--- src/rtl/bcd_seven_segment_scanner_pkg.sv ---
// Shared types and constants for the multiplexed BCD seven-segment scanner.
package bcd_seven_segment_scanner_pkg;

  localparam int BCD_NIBBLE = 4;

  typedef enum logic {
    ST_BLANK = 1'b0,
    ST_SHOW  = 1'b1
  } state_e;

  // Active-high patterns, bit order {g,f,e,d,c,b,a}.
  localparam logic [6:0] SEG_0    = 7'b0111111;
  localparam logic [6:0] SEG_1    = 7'b0000110;
  localparam logic [6:0] SEG_2    = 7'b1011011;
  localparam logic [6:0] SEG_3    = 7'b1001111;
  localparam logic [6:0] SEG_4    = 7'b1100110;
  localparam logic [6:0] SEG_5    = 7'b1101101;
  localparam logic [6:0] SEG_6    = 7'b1111101;
  localparam logic [6:0] SEG_7    = 7'b0000111;
  localparam logic [6:0] SEG_8    = 7'b1111111;
  localparam logic [6:0] SEG_9    = 7'b1101111;
  localparam logic [6:0] SEG_DASH = 7'b1000000;
  localparam logic [6:0] SEG_OFF  = 7'b0000000;

endpackage

--- src/rtl/bcd_seven_segment_scanner_bcd_to_seven_segment.sv ---
// Combinational BCD nibble to active-high seven-segment pattern.
// Nibbles above 9 are not decimal digits and are shown as a dash.
module bcd_to_seven_segment
  import bcd_seven_segment_scanner_pkg::*;
(
  input  logic [BCD_NIBBLE-1:0] nibble_i,
  output logic [6:0]            seg_o
);

  // Decode table; the default arm covers every illegal nibble.
  always_comb begin
    case (nibble_i)
      4'd0:    seg_o = SEG_0;
      4'd1:    seg_o = SEG_1;
      4'd2:    seg_o = SEG_2;
      4'd3:    seg_o = SEG_3;
      4'd4:    seg_o = SEG_4;
      4'd5:    seg_o = SEG_5;
      4'd6:    seg_o = SEG_6;
      4'd7:    seg_o = SEG_7;
      4'd8:    seg_o = SEG_8;
      4'd9:    seg_o = SEG_9;
      default: seg_o = SEG_DASH;
    endcase
  end

endmodule

--- src/rtl/bcd_seven_segment_scanner.sv ---
// Multiplexed common-anode display scanner. Cycles BLANK/SHOW per digit,
// double-buffers incoming BCD so a frame is never torn, suppresses leading
// zeros and applies output polarity before the output registers.
module bcd_seven_segment_scanner
  import bcd_seven_segment_scanner_pkg::*;
#(
  parameter int NUM_DIGITS         = 3,
  parameter int PRESCALE           = 12000,
  parameter int BLANK_CYCLES       = 16,
  parameter bit ANODE_ACTIVE_LOW   = 1'b1,
  parameter bit SEGMENT_ACTIVE_LOW = 1'b1,
  parameter bit LEADING_ZERO_BLANK = 1'b1
) (
  input  logic                             clock,
  input  logic                             reset,
  input  logic [BCD_NIBBLE*NUM_DIGITS-1:0] bcd_in,
  input  logic                             bcd_valid,
  output logic                             bcd_accepted,
  output logic                             frame_start,
  output logic [NUM_DIGITS-1:0]            anode,
  output logic [6:0]                       segment
);

  localparam int BCD_W   = BCD_NIBBLE * NUM_DIGITS;
  localparam int DIGIT_W = (NUM_DIGITS > 1) ? $clog2(NUM_DIGITS) : 1;
  localparam int CNT_MAX = (PRESCALE > BLANK_CYCLES) ? PRESCALE : BLANK_CYCLES;
  localparam int CNT_W   = (CNT_MAX > 1) ? $clog2(CNT_MAX) : 1;

  // Inactive output levels; XOR-ing an active-high value with these applies polarity.
  localparam logic [NUM_DIGITS-1:0] ANODE_IDLE = ANODE_ACTIVE_LOW ? {NUM_DIGITS{1'b1}} : '0;
  localparam logic [6:0]            SEG_IDLE   = SEGMENT_ACTIVE_LOW ? ~SEG_OFF : SEG_OFF;

  state_e                state_q, state_d;
  logic [DIGIT_W-1:0]    digit_q, digit_d;
  logic [CNT_W-1:0]      cnt_q, cnt_d;
  logic [BCD_W-1:0]      displayed_q, displayed_d;
  logic [BCD_W-1:0]      pending_q, pending_d;
  logic                  pending_flag_q, pending_flag_d;
  logic                  bcd_accepted_q, bcd_accepted_d;
  logic                  frame_start_q, frame_start_d;
  logic [NUM_DIGITS-1:0] anode_q, anode_d;
  logic [6:0]            segment_q, segment_d;

  logic                  boundary;
  logic [NUM_DIGITS-1:0] blank_mask;
  logic [BCD_NIBBLE-1:0] cur_nibble;
  logic [6:0]            cur_pattern;
  logic                  lit;

  // Scan FSM, dwell counter and double buffer next-state logic.
  // NOTE: every combinational output gets a default first so no path leaves it unassigned and infers a latch.
  always_comb begin
    state_d        = state_q;
    digit_d        = digit_q;
    cnt_d          = cnt_q + CNT_W'(1);
    displayed_d    = displayed_q;
    pending_d      = pending_q;
    pending_flag_d = pending_flag_q;
    bcd_accepted_d = 1'b0;
    boundary       = 1'b0;

    case (state_q)
      ST_BLANK: begin
        if (cnt_q == CNT_W'(BLANK_CYCLES - 1)) begin
          state_d  = ST_SHOW;
          cnt_d    = '0;
          boundary = (digit_q == '0);
        end
      end
      ST_SHOW: begin
        if (cnt_q == CNT_W'(PRESCALE - 1)) begin
          state_d = ST_BLANK;
          cnt_d   = '0;
          digit_d = (digit_q == DIGIT_W'(NUM_DIGITS - 1)) ? '0 : digit_q + DIGIT_W'(1);
        end
      end
      default: begin
        state_d = ST_BLANK;
        cnt_d   = '0;
      end
    endcase

    // A strobe on the boundary itself bypasses the pending buffer.
    if (boundary && (pending_flag_q || bcd_valid)) begin
      displayed_d    = bcd_valid ? bcd_in : pending_q;
      pending_flag_d = 1'b0;
      bcd_accepted_d = 1'b1;
    end else if (bcd_valid) begin
      pending_d      = bcd_in;
      pending_flag_d = 1'b1;
    end

    frame_start_d = boundary;
  end

  // Digit k >= 1 is blanked when it and every more significant digit are zero.
  always_comb begin
    blank_mask = '0;
    if (LEADING_ZERO_BLANK) begin
      for (int k = 1; k < NUM_DIGITS; k++) begin
        blank_mask[k] = ((displayed_d >> (k * BCD_NIBBLE)) == '0);
      end
    end
  end

  assign cur_nibble = displayed_d[digit_d * BCD_NIBBLE +: BCD_NIBBLE];

  bcd_to_seven_segment u_decode (
    .nibble_i (cur_nibble),
    .seg_o    (cur_pattern)
  );

  // Output values are derived from next state so registered outputs line up with the FSM state.
  always_comb begin
    lit       = (state_d == ST_SHOW) && !blank_mask[digit_d];
    anode_d   = (lit ? (NUM_DIGITS'(1) << digit_d) : '0) ^ ANODE_IDLE;
    segment_d = (lit ? cur_pattern : SEG_OFF) ^ SEG_IDLE;
  end

  // State, buffers and output registers.
  // NOTE: sequential state uses non-blocking assignments so all registers update from pre-edge values.
  // NOTE: the buffers are plain registers, not memories, so resetting them is cheap and makes discard-on-reset exact.
  always_ff @(posedge clock or negedge reset) begin
    if (!reset) begin
      state_q        <= ST_BLANK;
      digit_q        <= '0;
      cnt_q          <= '0;
      displayed_q    <= '0;
      pending_q      <= '0;
      pending_flag_q <= 1'b0;
      bcd_accepted_q <= 1'b0;
      frame_start_q  <= 1'b0;
      anode_q        <= ANODE_IDLE;
      segment_q      <= SEG_IDLE;
    end else begin
      state_q        <= state_d;
      digit_q        <= digit_d;
      cnt_q          <= cnt_d;
      displayed_q    <= displayed_d;
      pending_q      <= pending_d;
      pending_flag_q <= pending_flag_d;
      bcd_accepted_q <= bcd_accepted_d;
      frame_start_q  <= frame_start_d;
      anode_q        <= anode_d;
      segment_q      <= segment_d;
    end
  end

  assign bcd_accepted = bcd_accepted_q;
  assign frame_start  = frame_start_q;
  assign anode        = anode_q;
  assign segment      = segment_q;

endmodule

--- config.mk ---
export PLATFORM = asap7
export DESIGN_NAME = bcd_seven_segment_scanner
export DESIGN_NICKNAME = d
export VERILOG_FILES = /design/src/rtl/bcd_seven_segment_scanner_pkg.sv /design/src/rtl/bcd_seven_segment_scanner_bcd_to_seven_segment.sv /design/src/rtl/bcd_seven_segment_scanner.sv
export SDC_FILE = /design/constraint.sdc
export NUM_CORES = 1
export LEC_CHECK = 0
export BUFFER_PORTS_ARGS = -buffer_cell BUFx2_ASAP7_75t_R
export CAP_MARGIN = 5
export CELL_PAD_IN_SITES_DETAIL_PLACEMENT = 1
export CELL_PAD_IN_SITES_GLOBAL_PLACEMENT = 1
export CORE_MARGIN = 2
export CORE_UTILIZATION = 40
export CORNER = TC
export CTS_CLUSTER_SIZE = 28
export DETAILED_ROUTE_END_ITERATION = 8
export PLACE_DENSITY_LB_ADDON = 0.1
export RECOVER_POWER = 50
export SETUP_SLACK_MARGIN = 5.0
export SYNTH_ARGS = -nofsm -noshare
export SYNTH_HDL_FRONTEND = slang
export SYNTH_SLANG_ARGS = --single-unit
export TNS_END_PERCENT = 20
--- constraint.sdc ---
# times in ps, capacitances in fF
create_clock -name clock -period 350 [get_ports clock]
set_input_delay 52.5 -clock clock [delete_from_list [all_inputs] [get_ports clock]]
set_output_delay 52.5 -clock clock [all_outputs]
set_load 1 [all_outputs]
### After elaboration in Yosys (flattened, before gate mapping)

Memories as Yosys holds them, arrays and structs flattened.
Index checks and enable logic that the tools add are counted.

* logic and storage cells: 50
* memories kept: 1
* input port bits: 15
* memory bits (read-only): 112
* flip-flop bits (word level): 54
* output and inout bits: 12

Memory list
* (name not given): words 16, width 7, read ports 1, clocked after memory_dff 0, wr ports 0, line bcd_seven_segment_scanner_bcd_to_seven_segment.sv:12 `case (nibble_i)`

* bitwise gates (word level): 3
* magnitude comparators: 1
* equality and inequality tests: 3
* $add $sub $neg: 2
* shift-type cells: 2
* muxes and demuxes: 20
* reductions and logical operators: 8

Operator list (count)
* $mux 14: 2
* $pmux 14 s2: 1
* $logic_not 12->1: 2
* $mux 12: 2
* $add 14x1->14 const B: 1
* $eq 14x14->1 const B: 1
* $eq 14x4->1 const B: 1
* $shiftx 12x5->4: 1
* $mux 1: 8
* $mux 7: 1
* $not 7->7: 1
* $mux 2: 3
* $lt 2x3->1 const B: 1
* $mux 3: 1
* $not 3->3: 1
* $shl 1x2->3 const A: 1
* $add 2x1->2 const B: 1
* $bmux 1 s2: 1
* $eq 2x2->1 const B: 1
* $logic_and 1x1->1: 2
* $logic_not 2->1: 1
* $pmux 1 s2: 1
* $reduce_bool 2->1: 1
* $logic_not 1->1: 1
* other kinds (2): 2

### Logic depth before layout (Yosys ltp)

Gate-level depths: netlist (run 1).

* depth in word-level cells: 12
* depth in mapped cells: 11

### Cells and area by module

From an unflattened synthesis (run 1), not the netlist that was laid out.

* cells, all modules: 297
* area total of the unflattened synthesis: 42.851 sq um

Modules (own cells, without submodules)
* bcd_seven_segment_scanner: sequential area each 20.470 sq um, area each 40.591 sq um, cells each 273, instances 1
* bcd_to_seven_segment: sequential area each 0.000 sq um, area each 2.260 sq um, cells each 24, instances 1

### Least setup slack after synthesis (run 1)

No wires, ideal clock.

* path type: flip-flop to flip-flop
* from: register cnt_q[0]
* to: register segment_q[3], in the netlist segment[3]
* cell stages (with the launch flop): 11
* clock period less this slack: 401.8 ps
* data required time: 329.5 ps
* path slack: -51.8 ps
* data arrival time: 381.3 ps
* path through: DFFASRHQNx1 > OR4x2 > OR2x6 > OR5x1 > AND3x1 > BUFx6f > AO22x1 > AOI21x1 > AND2x4 > AO21x1 > AO221x2

* word-level cells in the longest chain between the ends: 12
* elaborated cells between the ends (all ways): 21
* those cells by class: eq/ne: 2; shift: 1; mux: 11; bitwise: 1; reduce/logical: 5; memory: 1

RTL lines
* start, declared: line bcd_seven_segment_scanner.sv:35 `logic [CNT_W-1:0] cnt_q, cnt_d;`
* start signal, assigned: line bcd_seven_segment_scanner.sv:138 `cnt_q <= cnt_d;`
* parallel branches: the longest is 10 deep, another holds $mem_v2 16x7
* $mux 7 *: line bcd_seven_segment_scanner.sv:117 `segment_d = (lit ? cur_pattern : SEG_OFF) ^ SEG_IDLE;`
* $not 7->7 (no source line) *
* via segment_d[3]: line bcd_seven_segment_scanner.sv:42 `logic [6:0] segment_q, segment_d;`
* end signal, assigned: line bcd_seven_segment_scanner.sv:145 `segment_q <= segment_d;`
* end, declared: line bcd_seven_segment_scanner.sv:42

Mark *: on every way through the listed nets, which the timed path passes. The select of a mux whose other input is x is not followed.
A chain may end at the register's enable or synchronous reset.

### Worst setup path after layout (run 1)

* from: register cnt_q[8]
* to: register segment_q[0], in the netlist segment[0]

* elaborated cells between the ends (all ways): 21
* those cells by class: eq/ne: 2; shift: 1; mux: 11; bitwise: 1; reduce/logical: 5; memory: 1

RTL lines
* $eq 14x14->1 *: line bcd_seven_segment_scanner.sv:71 `if (cnt_q == CNT_W'(PRESCALE - 1)) begin`
* $mux 2 *: line bcd_seven_segment_scanner.sv:71
* $mux 2 *: line bcd_seven_segment_scanner.sv:62 `case (state_q)`
* via digit_d[0]: line bcd_seven_segment_scanner.sv:34 `logic [DIGIT_W-1:0] digit_q, digit_d;`
* parallel branches: the longest is 4 deep, another holds $mem_v2 16x7
* $mux 7 *: line bcd_seven_segment_scanner.sv:117
* $not 7->7 (no source line) *
* via segment_d[0]: line bcd_seven_segment_scanner.sv:42

Marked as above.

==> out/metrics.yaml, run 1 <==
dieArea_sq_um: 202.0
fin_ws_ps: -35.68
syn_to_final_growth_pct: 31.27
drive_above_1_share_pct: 42.02
detail-route-antenna-nets: 0
ys_warn_count: 1
path_clk_slew_ps: 48
fp.dieH_um: 14.21
clock.fmax_mhz: 2593
cts_max_level: 2
wirelength_um: 827
rsz0062_at_grt: "true"
cp.arrival_ps: 428
p_int_uw: 206.3
root_buffer: "BUFx2"
seqPwrFrac_pct: 50.6
cts_sinks: 54
wl_per_cell_um: 1.654
crit_fanout: 7
drv_slew: 0
drv_cap: 0
first_pass_iters: 2
die_w_um: 14.21
cts_tree: "done"
ys_ff_latch: 54
outcome: "complete, but fails checks"
finalHoldViolCount: 0
cts.path.max_buffers: 2
cpPeakStageDelay_ps: 76
startpoint_type: "flop"
drt_iter0_markers: 53
initial_utilization_pct: 41.14
yosys.cell_types.count: 34
fin_skew_ps: 7.987
p_sw_uw: 94.62
cp_slowest_cell: "DFFASRHQNx1"
cts_buffers: 5
grt_use_total_pct: 5.174
peakVddDrop_mv: 2.034
antenna_cells: 0
syn_inst: 275
violations: "setup timing"
syn_area_sq_um: 41.73
fp-row-count: 37
power.density_mw_per_mm2: 5494
slew_headroom_pct: 51.20
worstSkewPairLatency_ps: 60
power_leakage_nw: 47.77
drc: 0
gp_congestion: 0.5445
timing.hold.ws_ps: 4.929
p_sw_share_pct: 31.44
period_share_pct: 110.2
endpoint_kind: "flop"
hold_path.class: "input pin to flop"
grt_first_pass_wirelength_um: 1361
crit_type: "flop to flop"
postSynthAreaPerCell_sq_um: 0.1517
seq_area_frac_synth_pct: 49.06
fin_setup_tns_ps: -256.1
grt_max_degree: 31
vias: 2934
ios: 27
grt_pass1_vias: 2922
crit_top_cell: "BUFx3"
power_frac_clock_pct: 29.4
nets: 440
r2r_setup_slack_ps: -36
avgViaCountPerCell: 5.868
cp.required_ps: 392
period_needed_ps: 385.7
worst_slew_pin_slew_ps: 156.2
power_frac_comb_pct: 20.0
finalSetupViolations: 10
fin_total_pwr_uw: 300.9
numPortBuffers: 26
crit_chain: "BUFx3 -> AND2x2 -> AND5x1 -> BUFx3 -> NAND2x1 -> OA21x2 -> NOR2x2 -> BUFx3 -> AOI221x1 -> NAND2x1 -> AO21x1 -> AO21x1"
coreArea_sq_um: 101.4
dpl.hpwl_um: 630.8
fill_cells: 721
grt_overflow: 0
metrics by stage:
step | cells | area (sq um) | worst slack (ps) | util, %
after floorplan | 328 | 44.08 | -50.08 | -
after detailed placement | 468 | 51.47 | -44.11 | 50.75
final | 500 | 54.78 | -35.68 | 54.01
after global routing | 500 | 54.78 | -48.48 | 54.01
after CTS | 490 | 53.74 | -38.90 | 52.99
after global placement | 468 | 51.47 | -37.26 | 50.75
worst max-delay path: cells and delay by family, from the launching register on:
kind,cells,cell delay (ps)
DFF,1,75
buffers and inverters,3,72
and+or+nand+nor,5,121
AOI/OAI and AO/OA,4,98
kinds of logic after synthesis:
kind of cell	synth area share [%]
flip-flops	49.06
AO/OA/AOI/OAI	18.17
other	0.1048
AND/OR/NAND/NOR	23.76
XOR/XNOR	2.690
buffers and inverters	6.219
worst paths after layout:
kind	from	endpoint	cells past startpoint
max in group asynchronous	reset	displayed_q[0]	2
min in group asynchronous	reset	displayed_q[3]	1
worst min register to register	displayed_q[10]	displayed_q[10]	1
worst min-delay path	bcd_in[0]	pending_q[0]	3
worst max register to register	cnt_q[8]	segment[0]	12
worst max-delay path	cnt_q[8]	segment[0]	12
metal layers:
| metal | vias to the layer above | routed length [um] | part of all wire (%) | GRT usage, % |
|---|---|---|---|---|
| M7 | - | 0 | 0 | 0 |
| M6 | 0 | 0 | 0 | 0 |
| M5 | 0 | 29 | 3.5 | 1.687 |
| M4 | 20 | 42 | 5.1 | 1.449 |
| M3 | 85 | 418 | 51 | 10.77 |
| M2 | 1663 | 336 | 41 | 11.23 |
| M1 | 1166 | - | - | - |
Yosys cell counts (all sizes together):
| cell | number | area, sq um |
|---|---|---|
| OAI21 | 4 | 0.4666 |
| OR4 | 4 | 0.4228 |
| AND5 | 3 | 0.5249 |
| OR2 | 5 | 0.5249 |
| XOR2 | 3 | 0.4811 |
| AO22 | 1 | 0.1312 |
| TIEHI | 1 | 0.04374 |
| OA211 | 1 | 0.1166 |
| NOR3 | 1 | 0.1604 |
| AND2 | 12 | 1.108 |
| BUF | 15 | 1.502 |
| NAND2 | 38 | 3.441 |
| OR3 | 4 | 0.3499 |
| AO21 | 22 | 1.925 |
| AOI221 | 3 | 0.6124 |
| DFFASRHQN | 54 | 20.47 |
| AND3 | 14 | 1.225 |
| AOI21 | 8 | 0.9331 |
| OR5 | 4 | 0.4957 |
| AND4 | 2 | 0.2041 |
| OA21 | 27 | 2.756 |
| INV | 25 | 1.094 |
| NOR2 | 16 | 1.458 |
| XNOR2 | 4 | 0.6415 |
| AO221 | 4 | 0.6415 |
state kept, by name, summed over array words and instances (netlist names):
name,count
segment,7
displayed_q,12
frame_start,1
state_q,1
cnt_q,14
pending_flag_q,1
digit_q,2
bcd_accepted,1
anode,3
pending_q,12
power by group through the flow:
stage	logic, mW	clock network [mW]	registers (mW)
after floorplan	0.0456	0	0.157
after global placement	0.0586	0	0.157
after detailed placement	0.0591	0	0.157
after CTS	0.0598	0.0917	0.152
after global routing	0.0641	0.0955	0.153
final	0.0601	0.0886	0.152
timing repair:
item                                   4_1_cts  5_1_grt
endpoints found under the hold margin        0        2
gates resized for setup                      4        2
setup buffers                               14        8
pin swaps                                   17        8
setup endpoints to repair                   13       14
hold buffers                                 0        2
area by class of cell:
| class | instances | area (sq um) | share of cell area, % |
|---|---|---|---|
| Clock buffer | 7 | 0.6415 | 1.171 |
| Clock inverter | 1 | 0.1021 | 0.1863 |
| Inverter | 25 | 1.094 | 1.996 |
| Multi-Input combinational cell | 180 | 18.78 | 34.28 |
| Sequential cell | 54 | 20.47 | 37.37 |
| Tap cell | 74 | 2.158 | 3.939 |
| Tie cell | 54 | 2.362 | 4.312 |
| Timing Repair Buffer | 105 | 9.171 | 16.74 |
layout by cell type, fill, tap and decap left out, types with 4 or more instances in the layout:
master       Yosys  layout
NOR2x1          15      15
BUFx6f           5       7
XNOR2x2          4       4
AO221x2          4       4
AND2x2          11      11
INVx1           25      25
DFFASRHQNx1     54      54
BUFx3            0      69
OR2x2            4       4
TIEHIx1          1      54
BUFx2            9      35
OA21x2          27      27
AOI21x1          8       8
AND3x1          14      13
AO21x1          22      22
OAI21x1          4       4
OR3x1            4       4
NAND2x1         36      36
(Power assumes the default switching activity.)
==> run 2: changes to the inputs <==
PLACE_DENSITY_LB_ADDON = 0.3   (was 0.1)
==> out/metrics.yaml, run 2 (synthesis gave the netlist of run 1 again) <==
nets: 441  # +0.23%
cp.required_ps: 394  # +2 ps
syn_to_final_growth_pct: 31.20  # about the same
grt_use_total_pct: 5.210  # +0.037 points
place_area_sq_um: 51.23  # -0.45%
final_common_cell: "BUFx3"
first_pass_iters: 4  # +2
worst_slew_pin_slew_ps: 151.2  # -4.932 ps
fin_area_sq_um: 54.75  # about the same
gp_congestion: 0.5284  # -3.0%
vias: 2953  # +0.65%
finalSetupViolations: 10  # unchanged
cts_sinks: 54  # unchanged
final_cell_mix: "BUFx3 (65), DFFASRHQNx1 (54), TIEHIx1 (54)"
outcome: "complete, but fails checks"
hold_path.class: "input pin to flop"
dp.cells: 466  # -0.43%
drv_cap: 0  # unchanged
drt_iter0_markers: 50  # -5.7%
numPortBuffers: 26  # unchanged
detail-route-antenna-nets: 0  # unchanged
cp-startpoint: "cnt_q[0]"
grt_overflow: 0  # unchanged
initial_utilization_pct: 41.14  # unchanged
drive_above_1_share_pct: 42.39  # +0.37 points
postLayoutCoreUtil_pct: 53.98  # about the same
antenna_cells: 0  # unchanged
period_needed_ps: 387.2  # +1.566 ps
drv_slew: 0  # unchanged
grt_max_degree: 31  # unchanged
violations: "setup timing"
die_w_um: 14.21  # unchanged
r2r_cells: 9  # -3
peakVddDrop_mv: 2.071  # +1.8%
avgViaCountPerCell: 5.894  # +0.45%
wl_per_cell_um: 1.679  # +1.5%
fin_skew_ps: 8.409  # +0.4223 ps
wirelength_um: 841  # +1.7%
regMostFlops: "cnt_q"
top_regs: "cnt_q: 14 flops, displayed_q: 12 flops, pending_q: 12 flops"
reg2reg_from: "cnt_q[0]"
timing.hold.ws_ps: 3.703  # -1.226 ps
rsz0062_at_grt: "true"
hold_start: "bcd_in[0]"
cts.path.max_buffers: 2  # unchanged
clock.fmax_mhz: 2582  # -0.40%
cts_tree: "done"
ios: 27  # unchanged
finalHoldViolCount: 0  # unchanged
grt_first_pass_wirelength_um: 1381  # +1.5%
fin_ws_ps: -37.24  # -1.566 ps
coreArea_sq_um: 101.4  # unchanged
dpl.hpwl_um: 620.1  # -1.7%
worstSkewPairLatency_ps: 62  # +2 ps
crit_type: "flop to flop"
crit_fanout: 5  # -2
finalNonFillerCells: 501  # +0.20%
cts_buffers: 5  # unchanged
fill_cells: 730  # +1.2%
endpoint_kind: "flop"
cts_max_level: 2  # unchanged
power_leakage_nw: 46.17  # -3.3%
crit_path_end: "segment[3]"
r2r_setup_slack_ps: -37  # -2 ps
period_share_pct: 110.6  # +0.45 points
cp.arrival_ps: 432  # +4 ps
r2r-end: "segment[3]"
slew_headroom_pct: 52.74  # +1.5 points
fp-row-count: 37  # unchanged
largest_register_ffs: 14  # unchanged
drc: 0  # unchanged
fin_total_pwr_uw: 295.6  # -1.8%
power.density_mw_per_mm2: 5399  # -1.7%
dieArea_sq_um: 202.0  # unchanged
startpoint_type: "flop"
grt_pass1_vias: 2930  # +0.27%
root_buffer: "BUFx2"
path_clk_slew_ps: 53  # +4 ps
fp.dieH_um: 14.21  # unchanged
-- run 2: through the flow --
| step | setup WS [ps] | setup TNS [ps] |
|---|---|---|
| floorplan | -50.08 | -314.9 |
| global placement | -31.42 | -232.2 |
| detailed placement | -38.31 | -282.7 |
| CTS | -36.06 | -262.0 |
| global route | -49.43 | -395.7 |
| finish | -37.24 | -268.5 |
-- run 2: power breakdown --
group / internal (mW) / leakage (nW) / switching [mW] / total [mW]
Clock: 0.0192 / 0.622 / 0.0621 / 0.0813
Sequential: 0.147 / 9.31 / 0.00571 / 0.152
Combinational: 0.0299 / 36.2 / 0.0321 / 0.0620
Total: 0.196 / 46.2 / 0.0999 / 0.296
-- run 2: worst min-delay path by stage --
stage / cells after the start / end / slack (ps)
final: 3 / pending_q[0] / 4
after global routing: 2 / pending_q[4] / 0.03
after CTS: 2 / pending_q[1] / 1
after detailed placement: 1 / displayed_q[8] / 58
after global placement: 1 / displayed_q[5] / 58
after floorplan: 0 / anode[0] / 26
-- run 2: worst max-delay path, stage by stage, from the launching register on --
cell and delay (ps):
DFFASRHQNx1 77, OR4x2 53, OR2x6 29, OR5x2 60, OAI21x1 18, BUFx3 24, AND2x4 19, AOI221x1 24
OAI21x1 34, AO221x2 31
-- run 2: layout make-up --
class	count	area (sq um)	area share (%)
clock inverters	3	0.2479	0.4527
repair buffers	105	8.894	16.25
flip-flops and latches	54	20.47	37.39
well taps	74	2.158	3.941
multi-input cells	181	19.16	34.99
inverters	25	1.094	1.997
tie cells	54	2.362	4.314
clock buffers	5	0.3645	0.6658
-- run 2: metal layers --
metal / vias up / wire, um / track usage (%)
M2: 1681 / 335 / 11.46
M5: 0 / 27 / 1.972
M6: 0 / 0 / 0
M1: 1169 / - / -
M4: 23 / 40 / 1.231
M3: 80 / 436 / 10.68
M7: - / 0 / 0
-- run 2: timing repair --
action | CTS | global route
pin swaps | 25 | 13
hold endpoints to repair | 0 | 9
setup endpoints to repair | 12 | 13
gates cloned | 1 | 0
hold buffers | 0 | 9
setup buffers | 11 | 6
gates resized for setup | 5 | 4
==> run 3: changes to the inputs <==
PLACE_DENSITY = 0.74   (was default)
PLACE_DENSITY_LB_ADDON = default   (was 0.3)
==> out/metrics.yaml, run 3 (synthesis gave the netlist of run 1 again) <==
postLayoutCoreUtil_pct: 53.69  # -0.29 points
detail-route-antenna-nets: 0  # unchanged
fin_setup_tns_ps: -258.8  # +9.699 ps
first_pass_iters: 3  # -1
wirelength_um: 826  # -1.8%
crit_type: "flop to flop"
place_ws_ps: -38.73  # -0.4212 ps
grt_max_degree: 41  # +32%
path_clk_slew_ps: 52  # about the same
gp_congestion: 0.5343  # +1.1%
nets: 439  # -0.45%
grt_first_pass_wirelength_um: 1391  # +0.72%
finalHoldViolCount: 0  # unchanged
grt_use_total_pct: 5.222  # +0.012 points
wl_per_cell_um: 1.655  # -1.4%
crit_fanout: 5  # unchanged
drv_slew: 0  # unchanged
syn_to_final_growth_pct: 30.50
hold_path.class: "input pin to flop"
numPortBuffers: 26  # unchanged
fp.dieH_um: 14.21  # unchanged
endpoint_kind: "flop"
cp.arrival_ps: 434  # +2 ps
drv_cap: 0  # unchanged
avgViaCountPerCell: 5.854  # -0.69%
drive_above_1_share_pct: 42.12  # -0.27 points
slew_headroom_pct: 39.13  # -14 points
vias: 2921  # -1.1%
fin_ws_ps: -34.83  # +2.407 ps
cts_buffers: 5  # unchanged
regMostFlops: "cnt_q"
dieArea_sq_um: 202.0  # unchanged
dpl.hpwl_um: 642.6  # +3.6%
coreArea_sq_um: 101.4  # unchanged
fin_area_sq_um: 54.46  # -0.53%
final_cell_mix: "BUFx3 (65), DFFASRHQNx1 (54), TIEHIx1 (54)"
largest_register_ffs: 14  # unchanged
dp.cells: 469  # +0.64%
cp.required_ps: 399  # +5 ps
place_area_sq_um: 51.55  # +0.63%
power_leakage_nw: 46.00  # -0.37%
cts_max_level: 2  # unchanged
outcome: "complete, but fails checks"
grt_overflow: 0  # unchanged
worstSkewPairLatency_ps: 63  # about the same
crit_chain: "OR4x2 -> OR2x6 -> OR5x2 -> OAI21x1 -> AND2x2 -> AOI221x1 -> BUFx3 -> NAND2x1 -> AO21x1 -> AO21x1"
m3_length_um: 439  # +0.69%
power.density_mw_per_mm2: 5466  # +1.2%
period_share_pct: 110.0  # -0.69 points
cp_slowest_cell: "DFFASRHQNx1"
cts_tree: "done"
grt_pass1_vias: 2995  # +2.2%
fin_skew_ps: 8.797  # +0.3873 ps
antenna_cells: 0  # unchanged
ios: 27  # unchanged
wl_m4_um: 38  # -5.0%
rsz0062_at_grt: "true"
die_w_um: 14.21  # unchanged
r2r_setup_slack_ps: -35  # +2 ps
root_buffer: "BUFx2"
top_regs: "cnt_q: 14 flops, displayed_q: 12 flops, pending_q: 12 flops"
period_needed_ps: 384.8  # -2.407 ps
peakVddDrop_mv: 1.852  # -11%
finalSetupViolations: 10  # unchanged
drt_iter0_markers: 57  # +14%
wirelength_m2_um: 314  # -6.3%
fin_total_pwr_uw: 297.6  # +0.70%
drc: 0  # unchanged
cts.path.max_buffers: 2  # unchanged
fp-row-count: 37  # unchanged
worst_slew_pin_slew_ps: 194.8  # +43.56 ps
final_common_cell: "BUFx3"
timing.hold.ws_ps: 5.462  # +1.758 ps
violations: "setup timing"
cts_sinks: 54  # unchanged
finalNonFillerCells: 499  # -0.40%
cpPeakStageDelay_ps: 79  # +2 ps
fill_cells: 726  # -0.55%
initial_utilization_pct: 41.14  # unchanged
startpoint_type: "flop"
crit_top_cell: "AO21x1"
clock.fmax_mhz: 2599  # +0.63%
==> run 3: cell types whose count changed in the layout (fill, tap and decap cells not counted), sizes merged <==
cell   before  now
BUF       110  109
NAND2      39   38
==> run 3: per-layer routing <==
metal / up-vias / track usage, % / share of wire (%)
M1: 1165 / - / -
M2: 1652 / 10.81 / 38
M3: 82 / 11.43 / 53
M4: 22 / 1.032 / 4.6
M5: 0 / 1.972 / 4.0
M6: 0 / 0 / 0
M7: - / 0 / 0
==> run 3: timing repair <==
| action | CTS | global route |
|---|---|---|
| pin swaps | 20 | 8 |
| endpoints found under the hold margin | 5 | 3 |
| hold buffers | 5 | 3 |
| setup buffers | 12 | 2 |
| resized for setup | 7 | 0 |
| setup endpoints to repair | 12 | 12 |
==> run 3: power breakdown <==
group / internal [mW] / switching, mW / leakage [nW] / total, mW
Sequential: 0.147 / 0.00572 / 9.31 / 0.152
Clock: 0.0204 / 0.0641 / 0.725 / 0.0845
Combinational: 0.0290 / 0.0318 / 36.0 / 0.0608
==> run 3: final timing paths <==
kind                               from             to  depth (start not counted)
max                            cnt_q[1]     segment[0]                         10
max in group asynchronous         reset   pending_q[8]                          2
min reg2reg                pending_q[0]   pending_q[0]                          1
max reg2reg                    cnt_q[1]     segment[0]                         10
min                          bcd_in[10]  pending_q[10]                          2
min in group asynchronous         reset     digit_q[1]                          1
==> run 3: cell type report <==
type	count	area (sq um)	area share [%]
timing repair buffer	104	8.821	16.20
inverter	25	1.094	2.008
clock buffer	5	0.3645	0.6693
sequential	54	20.47	37.59
tap	74	2.158	3.963
tie	54	2.362	4.337
multi-input combinational	180	18.88	34.67
clock inverter	3	0.3062	0.5622
==> run 3: worst max-delay path, delay by kind of cell, from the launching register on <==
kind,cells,cell delay [ps]
DFF,1,79
buffers and inverters,1,31
AOI/OAI and AO/OA,4,84
and+or+nand+nor,5,179
